### src/rtl/tl_ul_pkg.sv
// Shared TileLink-UL constants for the single-master crossbar.
// Opcodes, default field widths and a small index-width helper.
package tl_ul_pkg;

  localparam int DEF_ADDR_WIDTH   = 64;
  localparam int DEF_DATA_WIDTH   = 64;
  localparam int DEF_SOURCE_WIDTH = 3;
  localparam int DEF_SINK_WIDTH   = 3;
  localparam int DEF_OPCODE_WIDTH = 3;
  localparam int DEF_PARAM_WIDTH  = 3;
  localparam int DEF_SIZE_WIDTH   = 8;

  localparam logic [2:0] PUT_FULL_DATA_A    = 3'd0;
  localparam logic [2:0] PUT_PARTIAL_DATA_A = 3'd1;
  localparam logic [2:0] GET_A              = 3'd4;

  localparam logic [2:0] ACCESS_ACK_D      = 3'd0;
  localparam logic [2:0] ACCESS_ACK_DATA_D = 3'd1;

  function automatic int idx_width(input int n);
    return (n > 1) ? $clog2(n) : 1;
  endfunction

endpackage

### src/rtl/tl_rr_arbiter.sv
// Round-robin arbiter with one-hot grant.
// The pointer moves past the winner only when en is high.
module tl_rr_arbiter
  import tl_ul_pkg::*;
#(
  parameter int N = 5,
  localparam int IW = idx_width(N)
) (
  input  logic          clk,
  input  logic          rst,
  input  logic [N-1:0]  req,
  input  logic          en,
  output logic [N-1:0]  gnt,
  output logic [IW-1:0] idx
);

  logic [IW-1:0] ptr;
  logic          hit;

  always_comb begin
    gnt = '0;
    idx = '0;
    hit = 1'b0;
    for (int k = 0; k < N; k++) begin
      if (!hit && req[(int'(ptr) + k) % N]) begin
        hit = 1'b1;
        gnt[(int'(ptr) + k) % N] = 1'b1;
        idx = IW'((int'(ptr) + k) % N);
      end
    end
  end

  always_ff @(posedge clk) begin
    if (rst) begin
      ptr <= '0;
    end else if (en && hit) begin
      ptr <= (idx == IW'(N - 1)) ? '0 : idx + IW'(1);
    end
  end

endmodule

### src/rtl/tilelink_ul_xbar_1m_ns.sv
// TileLink-UL crossbar: one master, NUM_SLAVES slaves, internal error
// responder for unmapped addresses and a registered round-robin D port.
module tilelink_ul_xbar_1m_ns
  import tl_ul_pkg::*;
#(
  parameter int TL_ADDR_WIDTH   = DEF_ADDR_WIDTH,
  parameter int TL_DATA_WIDTH   = DEF_DATA_WIDTH,
  parameter int TL_STRB_WIDTH   = TL_DATA_WIDTH / 8,
  parameter int TL_SOURCE_WIDTH = DEF_SOURCE_WIDTH,
  parameter int TL_SINK_WIDTH   = DEF_SINK_WIDTH,
  parameter int TL_OPCODE_WIDTH = DEF_OPCODE_WIDTH,
  parameter int TL_PARAM_WIDTH  = DEF_PARAM_WIDTH,
  parameter int TL_SIZE_WIDTH   = DEF_SIZE_WIDTH,
  parameter int NUM_SLAVES      = 4,
  parameter logic [TL_ADDR_WIDTH-1:0] MEM_BASE_ADDR = '0,
  parameter int REGION_BYTES    = 512,
  parameter int MAX_OUTSTANDING = 4
) (
  input  logic clk,
  input  logic rst,

  input  logic                       m_a_valid,
  output logic                       m_a_ready,
  input  logic [TL_OPCODE_WIDTH-1:0] m_a_opcode,
  input  logic [TL_PARAM_WIDTH-1:0]  m_a_param,
  input  logic [TL_ADDR_WIDTH-1:0]   m_a_address,
  input  logic [TL_SIZE_WIDTH-1:0]   m_a_size,
  input  logic [TL_STRB_WIDTH-1:0]   m_a_mask,
  input  logic [TL_DATA_WIDTH-1:0]   m_a_data,
  input  logic [TL_SOURCE_WIDTH-1:0] m_a_source,

  output logic                       m_d_valid,
  input  logic                       m_d_ready,
  output logic [TL_OPCODE_WIDTH-1:0] m_d_opcode,
  output logic [TL_PARAM_WIDTH-1:0]  m_d_param,
  output logic [TL_SIZE_WIDTH-1:0]   m_d_size,
  output logic [TL_DATA_WIDTH-1:0]   m_d_data,
  output logic [TL_SOURCE_WIDTH-1:0] m_d_source,
  output logic [TL_SINK_WIDTH-1:0]   m_d_sink,
  output logic                       m_d_error,

  output logic [NUM_SLAVES-1:0]                 s_a_valid,
  input  logic [NUM_SLAVES-1:0]                 s_a_ready,
  output logic [NUM_SLAVES*TL_OPCODE_WIDTH-1:0] s_a_opcode,
  output logic [NUM_SLAVES*TL_PARAM_WIDTH-1:0]  s_a_param,
  output logic [NUM_SLAVES*TL_ADDR_WIDTH-1:0]   s_a_address,
  output logic [NUM_SLAVES*TL_SIZE_WIDTH-1:0]   s_a_size,
  output logic [NUM_SLAVES*TL_STRB_WIDTH-1:0]   s_a_mask,
  output logic [NUM_SLAVES*TL_DATA_WIDTH-1:0]   s_a_data,
  output logic [NUM_SLAVES*TL_SOURCE_WIDTH-1:0] s_a_source,

  input  logic [NUM_SLAVES-1:0]                 s_d_valid,
  output logic [NUM_SLAVES-1:0]                 s_d_ready,
  input  logic [NUM_SLAVES*TL_OPCODE_WIDTH-1:0] s_d_opcode,
  input  logic [NUM_SLAVES*TL_PARAM_WIDTH-1:0]  s_d_param,
  input  logic [NUM_SLAVES*TL_SIZE_WIDTH-1:0]   s_d_size,
  input  logic [NUM_SLAVES*TL_DATA_WIDTH-1:0]   s_d_data,
  input  logic [NUM_SLAVES*TL_SOURCE_WIDTH-1:0] s_d_source,
  input  logic [NUM_SLAVES*TL_SINK_WIDTH-1:0]   s_d_sink,
  input  logic [NUM_SLAVES-1:0]                 s_d_error
);

  localparam int SW  = idx_width(NUM_SLAVES);
  localparam int NR  = NUM_SLAVES + 1;
  localparam int RW  = idx_width(NR);
  localparam int CW  = $clog2(MAX_OUTSTANDING + 1);
  localparam int RSH = $clog2(REGION_BYTES);

  logic [TL_ADDR_WIDTH-1:0] off;
  logic [TL_ADDR_WIDTH-1:0] rix;
  logic [SW-1:0]            sel;
  logic                     mapped;
  logic [CW-1:0]            cnt;
  logic                     full;
  logic                     a_fire;
  logic                     d_fire;

  logic                       err_busy;
  logic                       err_get;
  logic [TL_SIZE_WIDTH-1:0]   err_size;
  logic [TL_SOURCE_WIDTH-1:0] err_src;

  logic [NR-1:0] req;
  logic [NR-1:0] gnt;
  logic [RW-1:0] widx;
  logic [SW-1:0] wsl;
  logic          slot_free;

  logic [TL_OPCODE_WIDTH-1:0] w_op;
  logic [TL_PARAM_WIDTH-1:0]  w_param;
  logic [TL_SIZE_WIDTH-1:0]   w_size;
  logic [TL_DATA_WIDTH-1:0]   w_data;
  logic [TL_SOURCE_WIDTH-1:0] w_src;
  logic [TL_SINK_WIDTH-1:0]   w_sink;
  logic                       w_err;

  assign off    = m_a_address - MEM_BASE_ADDR;
  assign rix    = off >> RSH;
  assign sel    = rix[SW-1:0];
  assign mapped = (m_a_address >= MEM_BASE_ADDR) &&
                  (rix < TL_ADDR_WIDTH'(NUM_SLAVES));
  assign full   = (cnt == CW'(MAX_OUTSTANDING));

  assign s_a_valid = (m_a_valid && mapped && !full && !rst) ?
                     (NUM_SLAVES'(1) << sel) : '0;
  assign m_a_ready = !rst && !full &&
                     (mapped ? s_a_ready[sel] : !err_busy);
  assign a_fire    = m_a_valid && m_a_ready;
  assign d_fire    = m_d_valid && m_d_ready;

  assign s_a_opcode  = {NUM_SLAVES{m_a_opcode}};
  assign s_a_param   = {NUM_SLAVES{m_a_param}};
  assign s_a_address = {NUM_SLAVES{m_a_address}};
  assign s_a_size    = {NUM_SLAVES{m_a_size}};
  assign s_a_mask    = {NUM_SLAVES{m_a_mask}};
  assign s_a_data    = {NUM_SLAVES{m_a_data}};
  assign s_a_source  = {NUM_SLAVES{m_a_source}};

  assign req       = {err_busy, s_d_valid};
  assign slot_free = !m_d_valid || m_d_ready;
  assign s_d_ready = rst ? '0 :
                     gnt[NUM_SLAVES-1:0] & {NUM_SLAVES{slot_free}};
  assign wsl       = widx[SW-1:0];

  tl_rr_arbiter #(.N(NR)) u_arb (
    .clk (clk),
    .rst (rst),
    .req (req),
    .en  (slot_free),
    .gnt (gnt),
    .idx (widx)
  );

  // Error responder occupies the last arbitration slot.
  always_comb begin
    w_op    = '0;
    w_param = '0;
    w_size  = '0;
    w_data  = '0;
    w_src   = '0;
    w_sink  = '0;
    w_err   = 1'b0;
    if (int'(widx) == NUM_SLAVES) begin
      w_op   = err_get ? TL_OPCODE_WIDTH'(ACCESS_ACK_DATA_D)
                       : TL_OPCODE_WIDTH'(ACCESS_ACK_D);
      w_size = err_size;
      w_src  = err_src;
      w_err  = 1'b1;
    end else begin
      w_op    = s_d_opcode[wsl*TL_OPCODE_WIDTH +: TL_OPCODE_WIDTH];
      w_param = s_d_param[wsl*TL_PARAM_WIDTH +: TL_PARAM_WIDTH];
      w_size  = s_d_size[wsl*TL_SIZE_WIDTH +: TL_SIZE_WIDTH];
      w_data  = s_d_data[wsl*TL_DATA_WIDTH +: TL_DATA_WIDTH];
      w_src   = s_d_source[wsl*TL_SOURCE_WIDTH +: TL_SOURCE_WIDTH];
      w_sink  = s_d_sink[wsl*TL_SINK_WIDTH +: TL_SINK_WIDTH];
      w_err   = s_d_error[wsl];
    end
  end

  always_ff @(posedge clk) begin
    if (rst) begin
      err_busy <= 1'b0;
      err_get  <= 1'b0;
      err_size <= '0;
      err_src  <= '0;
    end else if (a_fire && !mapped) begin
      err_busy <= 1'b1;
      err_get  <= (m_a_opcode == TL_OPCODE_WIDTH'(GET_A));
      err_size <= m_a_size;
      err_src  <= m_a_source;
    end else if (gnt[NUM_SLAVES] && slot_free) begin
      err_busy <= 1'b0;
    end
  end

  always_ff @(posedge clk) begin
    if (rst) begin
      m_d_valid  <= 1'b0;
      m_d_opcode <= '0;
      m_d_param  <= '0;
      m_d_size   <= '0;
      m_d_data   <= '0;
      m_d_source <= '0;
      m_d_sink   <= '0;
      m_d_error  <= 1'b0;
    end else if (slot_free) begin
      m_d_valid <= |req;
      if (|req) begin
        m_d_opcode <= w_op;
        m_d_param  <= w_param;
        m_d_size   <= w_size;
        m_d_data   <= w_data;
        m_d_source <= w_src;
        m_d_sink   <= w_sink;
        m_d_error  <= w_err;
      end
    end
  end

  always_ff @(posedge clk) begin
    if (rst) begin
      cnt <= '0;
    end else if (a_fire && !d_fire) begin
      cnt <= cnt + CW'(1);
    end else if (!a_fire && d_fire) begin
      cnt <= cnt - CW'(1);
    end
  end

endmodule

### config.mk
export PLATFORM = ihp-sg13g2
export DESIGN_NAME = tilelink_ul_xbar_1m_ns
export DESIGN_NICKNAME = d
export VERILOG_FILES = /design/src/rtl/tl_ul_pkg.sv /design/src/rtl/tl_rr_arbiter.sv /design/src/rtl/tilelink_ul_xbar_1m_ns.sv
export SDC_FILE = /design/constraint.sdc
export NUM_CORES = 1
export LEC_CHECK = 0
export BUFFER_PORTS_ARGS = -buffer_cell sg13g2_buf_1
export CORE_AREA = 18 18 392 395
export DETAILED_ROUTE_END_ITERATION = 12
export DIE_AREA = 0 0 410 413
export SLEW_MARGIN = 20
export SYNTH_ARGS = -nofsm -noshare
export SYNTH_HDL_FRONTEND = slang
export SYNTH_SLANG_ARGS = --single-unit
### constraint.sdc
create_clock -name clk -period 2.3 [get_ports clk]
set_input_delay 0.23 -clock clk [delete_from_list [all_inputs] [get_ports clk]]
set_output_delay 0.23 -clock clk [all_outputs]
set_load 0.1 [all_outputs]
==> results of run 1 <==
-- cell usage in the layout (no fill, tap or decap), types with 2 or more instances in the layout --
master,netlist,routed
nor2b_2,0,2
and2_1,24,22
a221oi_1,15,15
nand4_1,5,5
mux4_1,3,3
buf_1,632,903
antennanp,0,3
mux2_1,154,147
buf_16,3,53
and4_1,2,2
tiehi,1,105
inv_1,30,37
dfrbpq_2,0,3
nand2_1,171,171
or2_1,15,15
nor3_2,0,2
buf_2,20,24
xnor2_1,3,3
a21oi_1,29,28
buf_8,15,29
o21ai_1,52,52
xor2_1,2,2
dfrbpq_1,105,102
a21o_1,16,16
buf_4,21,10
nand3_1,6,6
nand2b_1,8,8
a21oi_2,1,2
mux2_2,2,9
nor2_2,3,3
nor2_1,39,39
nor4_1,17,16
nand3b_1,3,3
nor2b_1,21,19
nor3_1,12,10
and2_2,0,2
a22oi_1,79,79
and3_1,3,3
-- worst paths after layout --
| kind | start | to | slack (ps) | cells after the start |
|---|---|---|---|---|
| hold reg to reg | m_d_data[49] | m_d_data[49] | 280 | 2 |
| setup reg to reg | u_arb.ptr[2] | m_d_data[36] | -40 | 17 |
| setup / recovery | u_arb.ptr[2] | m_d_data[36] | -40 | 17 |
| hold / removal | m_a_size[6] | err_size[6] | 230 | 3 |
-- per-stage QoR --
step / std cells / instance area [um2]
2_1_floorplan: 1619 / 19400
4_1_cts: 1920 / 22300
3_5_place_dp: 1878 / 21300
3_3_place_gp: 1878 / 21300
6_report: 1957 / 24000
5_1_grt: 1957 / 24000
-- cells in the mapped netlist, drive strengths merged --
| master | count | area, um2 |
|---|---|---|
| mux2 | 156 | 2830 |
| nor2b | 21 | 191 |
| nor2 | 42 | 316 |
| a221oi | 15 | 218 |
| a21oi | 30 | 278 |
| mux4 | 3 | 114 |
| xnor2 | 3 | 43.5 |
| nor4 | 17 | 185 |
| or2 | 15 | 136 |
| nand2 | 171 | 1240 |
| o21ai | 52 | 472 |
| nand3b | 3 | 38.1 |
| dfrbpq | 105 | 5140 |
| inv | 31 | 171 |
| or3 | 1 | 12.7 |
| and3 | 4 | 50.8 |
| xor2 | 2 | 29.0 |
| tiehi | 1 | 7.26 |
| and2 | 24 | 218 |
| a22oi | 79 | 857 |
| nand2b | 8 | 72.6 |
| nand3 | 6 | 54.4 |
| buf | 691 | 5560 |
| a21o | 16 | 203 |
| and4 | 2 | 29.0 |
| nor3 | 12 | 109 |
| nand4 | 5 | 54.4 |
-- kinds of logic (layout without fill, tap and decap cells) --
kind of cell              Yosys count  in the layout  synth area share, %
buffers and inverters             722           1057                 30.8
and+or+nand+nor                   331            331                 14.5
AOI/OAI and AO/OA                 192            192                 10.9
muxes                             159            159                 15.8
DFF                               105            105                 27.6
xor gates and xnor gates            5              5                0.389
other                               1            108               0.0389
-- flip-flops by register name, summed over array words and instances (netlist names), 3 cells and up --
register and cells:
m_d_opcode 3, m_d_size 8, u_arb.ptr 3, cnt 3, m_d_sink 3, err_src 3
m_d_source 3, err_size 8, m_d_param 3, m_d_data 64
-- worst max-delay path, cell delays in order, from the launching register on --
cell and delay, ps:
dfrbpq_2 230, mux2_2 220, or2_1 110, a221oi_1 220, or2_1 170, a21oi_2 70
o21ai_1 100, nand4_1 190, buf_1 110, buf_2 80, buf_8 80, buf_16 80
buf_16 90, buf_16 70, buf_16 70, mux2_1 160, a22oi_1 110, nand2_1 60
-- report_power, final --
| group | switching [mW] | internal [mW] |
|---|---|---|
| logic | 6.60 | 6.66 |
| clock network | 0.639 | 1.08 |
| registers | 0.187 | 3.31 |
-- per-layer routing --
metal	wire (um)	track usage [%]
Metal5	14	0
Metal4	4430	0.897
Metal3	39800	10.3
Metal2	47500	15.7
-- final cells by class --
cell class / count / share of cell area, %
diodes: 3 / 0.0682
clock buffers: 17 / 3.22
clock inverters: 7 / 0.159
inverters: 31 / 0.712
multi-input cells: 687 / 32.6
flip-flops and latches: 105 / 21.5
tie cells: 105 / 3.18
repair buffers: 1002 / 38.5
-- timing repair --
| item | CTS | global route |
|---|---|---|
| cloned | 0 | 0 |
| setup buffers | 18 | 35 |
| pin swaps | 11 | 140 |
| gates resized for setup | 19 | 132 |
| endpoints found under the setup margin | 69 | 89 |
==> impl_metrics.csv, run 1 <==
group,metric,value,unit
critical_path,path_max_fanout,8,
finish,drive_above_1_share,7.27,%
timing,finalCritPeriodShare,102,%
floorplanning,rows,99,
critical_path,worstSetupPathType,"register to register",
power,p_total,18.5,mW
job,max-cap-violations,0,
placement,port_buffers,791,
cts,cts_buffer_depth,2,
power,p_leak,7360,nW
critical_path,required,2430,ps
placement,finalWeightedCongestion,0.626,
status,status,"finished with violations",
worst_hold_path,hp-class,"input port to register",
floorplanning,num_io_pins,1212,
global_routing,grt.total_usage,6.58,%
global_routing,grt_start_max_net_pins,17,
cts,cts_buffers,17,
synthesis,syn_area_per_cell,12.3,um2
drt,finalWirelength,91.7,mm
drt,drt_first_pass_iters,4,
global_routing,grt_pass1_wl,116,mm
floorplanning,core,140000,um2
cts,cts_hold_buf,0,
timing,finalSetupViolCount,11,
cts,clockRootBuffer,"buf_16",
synthesis,synth_seq_cells,105,
timing,skew,19.1,ps
floorplanning,die-area,169000,um2
floorplanning,die_w,410,um
synthesis,syn_area,18600,um2
drt,num_vias,10882,
global_routing,grt-ovfl-total,0,
finish,num-nets-final,2454,
finish,multi_input_area,7810,um2
timing,max_slew_margin,76.4,%
timing,tightest_slew,591,ps
cts,worstSkewPairLatency,250,ps
synthesis,synth.distinct_cells,36,
synthesis,yosysSeqAreaShare,27.6,%
finish,seqCellArea,5150,um2
drt,viasPerCell,5.56,
power,pwr_density_cell,771,nW/um2
placement,place_hpwl,81.8,mm
cts,htreeDepth,4,
finish,post-route-util,17.1,%
timing,finalWorstSetupSlack,-39.6,ps
global_routing,grt_pass1_vias,11213,
cts,numClockSinks,105,
drt,ant_nets,0,
floorplanning,taps,0,
critical_path,cp-start-kind,"register",
timing,whs,232,ps
finish,fill_cells,10187,
power,peakVddDrop,19.2,mV
global_routing,grt_antenna_before_repair,16,
synthesis,synth_cells,1515,
timing,drv_fanout,1,
timing,timing.fmax,427,MHz
timing,maxSlewViolCount,0,
drt,post-route-drc-count,0,
critical_path,end_kind,"register",
timing,period_needed,2340,ps
synthesis,yosys_warnings,1,
status,failed_checks,"fanout limit, setup timing",
drt,drt-wirelength-per-cell,46.9,um
cts,path_clk_slew,30,ps
placement,dp_worst_setup_slack,-174,ps
critical_path,critPathArrivalTime,2470,ps
timing,hold_viol,0,
floorplanning,die_h,413,um
finish,area_growth,28.5,%
timing,fin_setup_tns,-198,ps
floorplanning,start_util,13.3,%
cts,cts_tree,"done",
drt,drt_iter0_drc,551,
timing,rsz0062_at_grt,"true",
Note: power is estimated with default switching activity, not from simulation.
==> run 2: changes to the inputs <==
--- a/config.mk
+++ b/config.mk
@@ -6,9 +6,10 @@
 export NUM_CORES = 1
 export LEC_CHECK = 0
 export BUFFER_PORTS_ARGS = -buffer_cell sg13g2_buf_1
-export CORE_AREA = 18 18 392 395
+export CORE_AREA = 18 18 400 403
 export DETAILED_ROUTE_END_ITERATION = 12
-export DIE_AREA = 0 0 410 413
+export DIE_AREA = 0 0 418 421
+export SKIP_CTS_REPAIR_TIMING = 1
 export SLEW_MARGIN = 20
 export SYNTH_ARGS = -nofsm -noshare
 export SYNTH_HDL_FRONTEND = slang
==> constraint.sdc (replaced) <==
create_clock -name clk -period 2.86 [get_ports clk]
set_input_delay 0.286 -clock clk [delete_from_list [all_inputs] [get_ports clk]]
set_output_delay 0.286 -clock clk [all_outputs]
set_load 0.1 [all_outputs]
==> impl_metrics.csv, run 2 (same netlist as run 1, synthesis figures left out) <==
group,metric,value,unit
status,status,"finished with violations",
status,failed_checks,"fanout limit",
cts,cts_buffer_depth,2,
finish,drive_above_1_share,3.26,%
placement,finalWeightedCongestion,0.634,
finish,area_growth,15.8,%
cts,worstSkewPairLatency,250,ps
drt,drt-wirelength-per-cell,49.3,um
cts,path_clk_slew,30,ps
drt,wl_metal3,40.1,mm
drt,wl_metal2,46.9,mm
drt,post-route-drc-count,0,
finish,largest_register_ffs,64,
cts,numClockSinks,105,
power,comb_power_share,64.5,%
worst_hold_path,hp-class,"register to register",
global_routing,grt_pass1_wl,119,mm
timing,drv_fanout,1,
finish,num_antenna_cells,0,
critical_path,path_cells,"buf_4, mux2_2, or2_1, a221oi_1, or2_1, a21oi_2, o21ai_1, nand4_1, buf_4, buf_4, buf_1, nor2b_1, buf_8",
finish,final_common_cell,"buf_1",
critical_path,critPathArrivalTime,2460,ps
critical_path,critPathTopFamily,"buffers and inverters",
finish,final_cell_mix,"884 x buf_1, 171 x nand2_1, 154 x mux2_1",
global_routing,grt.total_usage,6.51,%
power,seqPwrFrac,23.8,%
timing,timing.fmax,364,MHz
finish,fill_cells,10792,
critical_path,slowest_delay,260,ps
drt,wl_metal4,5.28,mm
floorplanning,die-area,176000,um2
timing,finalCritPeriodShare,96.0,%
critical_path,required,2570,ps
finish,num-nets-final,2371,
cts,cts_tree,"done",
critical_path,cp_slowest_cell,"a221oi_1",
critical_path,cp-start-kind,"register",
critical_path,critPathBufInv,5,
timing,maxSlewViolCount,0,
cts,htreeDepth,4,
finish,regMostFlops,"m_d_data",
power,peakVddDrop,9.04,mV
placement,dp_worst_setup_slack,203,ps
power,netSwitchingPower,5.47,mW
timing,whs,279,ps
drt,drt_iter0_drc,643,
global_routing,grt_antenna_before_repair,6,
drt,viasPerCell,5.77,
cts,cts_buffers,17,
timing,finalWorstSetupSlack,115,ps
floorplanning,num_io_pins,1212,
power,p_total,11.8,mW
floorplanning,die_h,421,um
floorplanning,start_util,12.8,%
timing,max_slew_margin,74.5,%
finish,post-route-util,14.8,%
placement,place_hpwl,82.8,mm
critical_path,worstSetupPathType,"register to output port",
global_routing,grt_start_max_net_pins,17,
drt,drt_first_pass_iters,6,
timing,tightest_slew,638,ps
power,switching_share,46.4,%
power,p_leak,7820,nW
global_routing,grt-ovfl-total,0,
critical_path,crit_top_cell,"buf_4",
drt,finalWirelength,92.3,mm
job,max-cap-violations,0,
timing,skew,32.0,ps
critical_path,path_max_fanout,7,
power,pwr_density_cell,546,nW/um2
power,pwr-share-clk,11.8,%
floorplanning,taps,0,
drt,num_vias,10791,
finish,top_regs,"m_d_data (64), err_size (8), m_d_size (8)",
floorplanning,die_w,418,um
power,intPower,6.31,mW
critical_path,end_kind,"output port",
global_routing,grt_pass1_vias,11101,
timing,period_needed,2740,ps
timing,finalSetupViolCount,0,
placement,port_buffers,791,
timing,hold_viol,0,
drt,ant_nets,0,
cts,clockRootBuffer,"buf_16",
floorplanning,rows,101,
floorplanning,core,146000,um2
## run 2: per-layer routing
layer / track usage, % / share of wire [%]
Metal3: 10.2 / 43
Metal5: 0 / 0.083
Metal2: 15.4 / 51
Metal4: 1.05 / 5.7
## run 2: worst min-delay path, cell delays in order (launching register included)
cell and delay [ps]:
dfrbpq_1 180, nand2_1 30, nand2_1 40
## run 2: path summary, 6_finish.rpt
| check | start | endpoint | slack, ps | cells past startpoint |
|---|---|---|---|---|
| setup reg to reg | u_arb.ptr[2] | m_d_data[51] | 180 | 16 |
| setup / recovery | u_arb.ptr[2] | s_d_ready[2] | 120 | 13 |
| hold reg to reg | m_d_data[50] | m_d_data[50] | 280 | 2 |
| hold / removal | m_d_data[50] | m_d_data[50] | 280 | 2 |
## run 2: cell type report
cell class	count	area, um2	area share [%]
clock buffer	17	771	3.57
tie	105	762	3.53
sequential	105	5140	23.8
multi-input combinational	687	7760	35.9
inverter	31	172	0.798
timing repair buffer	919	6940	32.2
clock inverter	7	38.1	0.176
## run 2: metrics by stage
stage          TNS, ps  area (um2)  std cells
2_1_floorplan        0       19400       1619
6_report             0       21600       1871
4_1_cts              0       21500       1863
3_5_place_dp         0       20700       1839
5_1_grt          -35.3       21600       1871
3_3_place_gp         0       20700       1839
## run 2: power groups by stage
stage / combinational (mW) / sequential, mW / clock, mW
finish: 7.60 / 2.80 / 1.39
global route: 8.13 / 2.83 / 1.51
CTS: 7.65 / 2.80 / 1.44
detailed placement: 7.63 / 2.82 / 0
global placement: 7.59 / 2.80 / 0
floorplan: 6.02 / 4.10 / 0
==> run 3: changes to the inputs <==
--- a/config.mk
+++ b/config.mk
@@ -9,6 +9,7 @@
 export CORE_AREA = 18 18 400 403
 export DETAILED_ROUTE_END_ITERATION = 12
 export DIE_AREA = 0 0 418 421
+export REMOVE_ABC_BUFFERS = 1
 export SKIP_CTS_REPAIR_TIMING = 1
 export SLEW_MARGIN = 20
 export SYNTH_ARGS = -nofsm -noshare
==> impl_metrics.csv, run 3 (same netlist as run 1, synthesis figures left out) <==
group,metric,value,unit
critical_path,required,2570,ps
cts,worstSkewPairLatency,240,ps
drt,post-route-drc-count,0,
cts,cts_buffer_depth,2,
power,comb_power_share,65.4,%
timing,fin_setup_tns,0,ps
timing,tightest_slew,626,ps
timing,timing.fmax,381,MHz
finish,num-nets-final,2376,
drt,drt_iter0_drc,837,
drt,drt_first_pass_iters,5,
global_routing,grt_start_max_net_pins,17,
critical_path,critPathArrivalTime,2340,ps
finish,fin_cells,1876,
floorplanning,die-area,176000,um2
finish,area_growth,16.8,%
finish,top_regs,"m_d_data (64), err_size (8), m_d_size (8)",
floorplanning,rows,101,
timing,finalSetupViolCount,0,
drt,wl_metal2,48.8,mm
placement,finalWeightedCongestion,0.647,
power,peakVddDrop,4.87,mV
finish,regMostFlops,"m_d_data",
critical_path,slowest_delay,290,ps
cts,cts_buffers,17,
drt,wl_metal4,3.67,mm
drt,viasPerCell,6.18,
global_routing,grt-ovfl-total,0,
job,max-cap-violations,0,
timing,maxSlewViolCount,0,
critical_path,worstSetupPathType,"register to output port",
timing,finalCritPeriodShare,91.8,%
critical_path,end_kind,"output port",
drt,drt-wirelength-per-cell,65.8,um
floorplanning,num_io_pins,1212,
critical_path,critPathTopFamily,"buffers and inverters",
placement,dpl.cell_count,1847,
power,switching_share,46.4,%
drt,finalWirelength,123,mm
floorplanning,start_util,12.8,%
global_routing,grt_antenna_before_repair,8,
status,status,"finished with violations",
critical_path,cp_slowest_cell,"a221oi_1",
drt,ant_nets,0,
floorplanning,core,146000,um2
cts,htreeDepth,4,
finish,final_area,21800,um2
cts,cts_tree,"done",
finish,post-route-util,14.9,%
timing,max_slew_margin,75.0,%
timing,hold_viol,0,
power,seqPwrFrac,23.1,%
global_routing,grt_pass1_wl,152,mm
cts,path_clk_slew,30,ps
power,p_leak,7810,nW
floorplanning,die_h,421,um
critical_path,path_cells,"buf_1, buf_1, nor2_1, a21o_1, a221oi_1, and4_1, o21ai_1, nand4_1, buf_8, buf_2, buf_1, nor2b_1, buf_8",
placement,port_buffers,791,
timing,rsz0062_at_grt,"false",
cts,numClockSinks,105,
power,intPower,6.52,mW
critical_path,crit_top_cell,"buf_1",
finish,final_cell_mix,"872 x buf_1, 171 x nand2_1, 154 x mux2_1",
placement,place_area,20900,um2
placement,place_hpwl,112,mm
finish,num_antenna_cells,0,
finish,final_common_cell,"buf_1",
floorplanning,die_w,418,um
drt,wl_metal3,61.7,mm
floorplanning,taps,0,
critical_path,critPathBufInv,6,
drt,top_layer_used,"Metal5",
worst_hold_path,hp-class,"register to register",
finish,drive_above_1_share,4.16,%
critical_path,path_max_fanout,8,
power,pwr_density_cell,560,nW/um2
timing,period_needed,2620,ps
critical_path,cp-start-kind,"register",
global_routing,grt.total_usage,8.76,%
finish,largest_register_ffs,64,
power,netSwitchingPower,5.65,mW
global_routing,grt_pass1_vias,12009,
drt,num_vias,11588,
timing,skew,11.5,ps
status,failed_checks,"fanout limit",
cts,clockRootBuffer,"buf_16",
power,pwr-share-clk,11.5,%
timing,drv_fanout,1,
-- run 3: power by group through the flow --
stage	sequential [mW]	combinational, mW	clock (mW)
final	2.82	7.97	1.40
after global routing	2.85	8.49	1.49
after CTS	2.81	8.04	1.43
after detailed placement	2.83	8.00	0
after global placement	2.82	7.97	0
after floorplan	4.03	1.94	0
-- run 3: layer usage --
metal / vias up / track usage (%)
Metal5: - / 2.42
Metal4: 198 / 0.375
Metal3: 574 / 15.8
Metal2: 5695 / 16.1
Metal1: 5121 / -
-- run 3: worst reg2reg max path, stage delays in order, from the launching register on --
cell	delay, ps
dfrbpq_1	240
buf_1	160
buf_1	170
nor2_1	80
a21o_1	130
a221oi_1	290
and4_1	230
o21ai_1	80
nand4_1	80
buf_8	120
buf_8	100
buf_2	140
buf_2	170
mux2_1	190
a22oi_1	120
nand2_1	70
-- run 3: metrics by stage --
step	total power, mW	worst slack, ps	hold WS (ps)
final	12.2	236	278
after global placement	10.8	203	269
after global routing	12.8	16.5	256
after floorplan	5.96	-8770	274
after detailed placement	10.8	231	273
after CTS	12.3	113	281
-- run 3: layout make-up --
type,instances,area (um2)
clock buffers,17,771
clock inverters,7,38.1
inverters,31,171
multi-input cells,687,7760
tie cells,105,762
flip-flops and latches,105,5150
repair buffers,924,7130
fillers,10782,124000
-- run 3: path summary, 6_finish.rpt --
check                              startpoint             to  slack (ps)  depth (start not counted)
worst max register to register   u_arb.ptr[0]   m_d_data[10]         370                         15
worst min register to register  m_d_opcode[2]  m_d_opcode[2]         280                          2
worst min-delay path            m_d_opcode[2]  m_d_opcode[2]         280                          2
worst max-delay path             u_arb.ptr[0]   s_d_ready[2]         240                         13
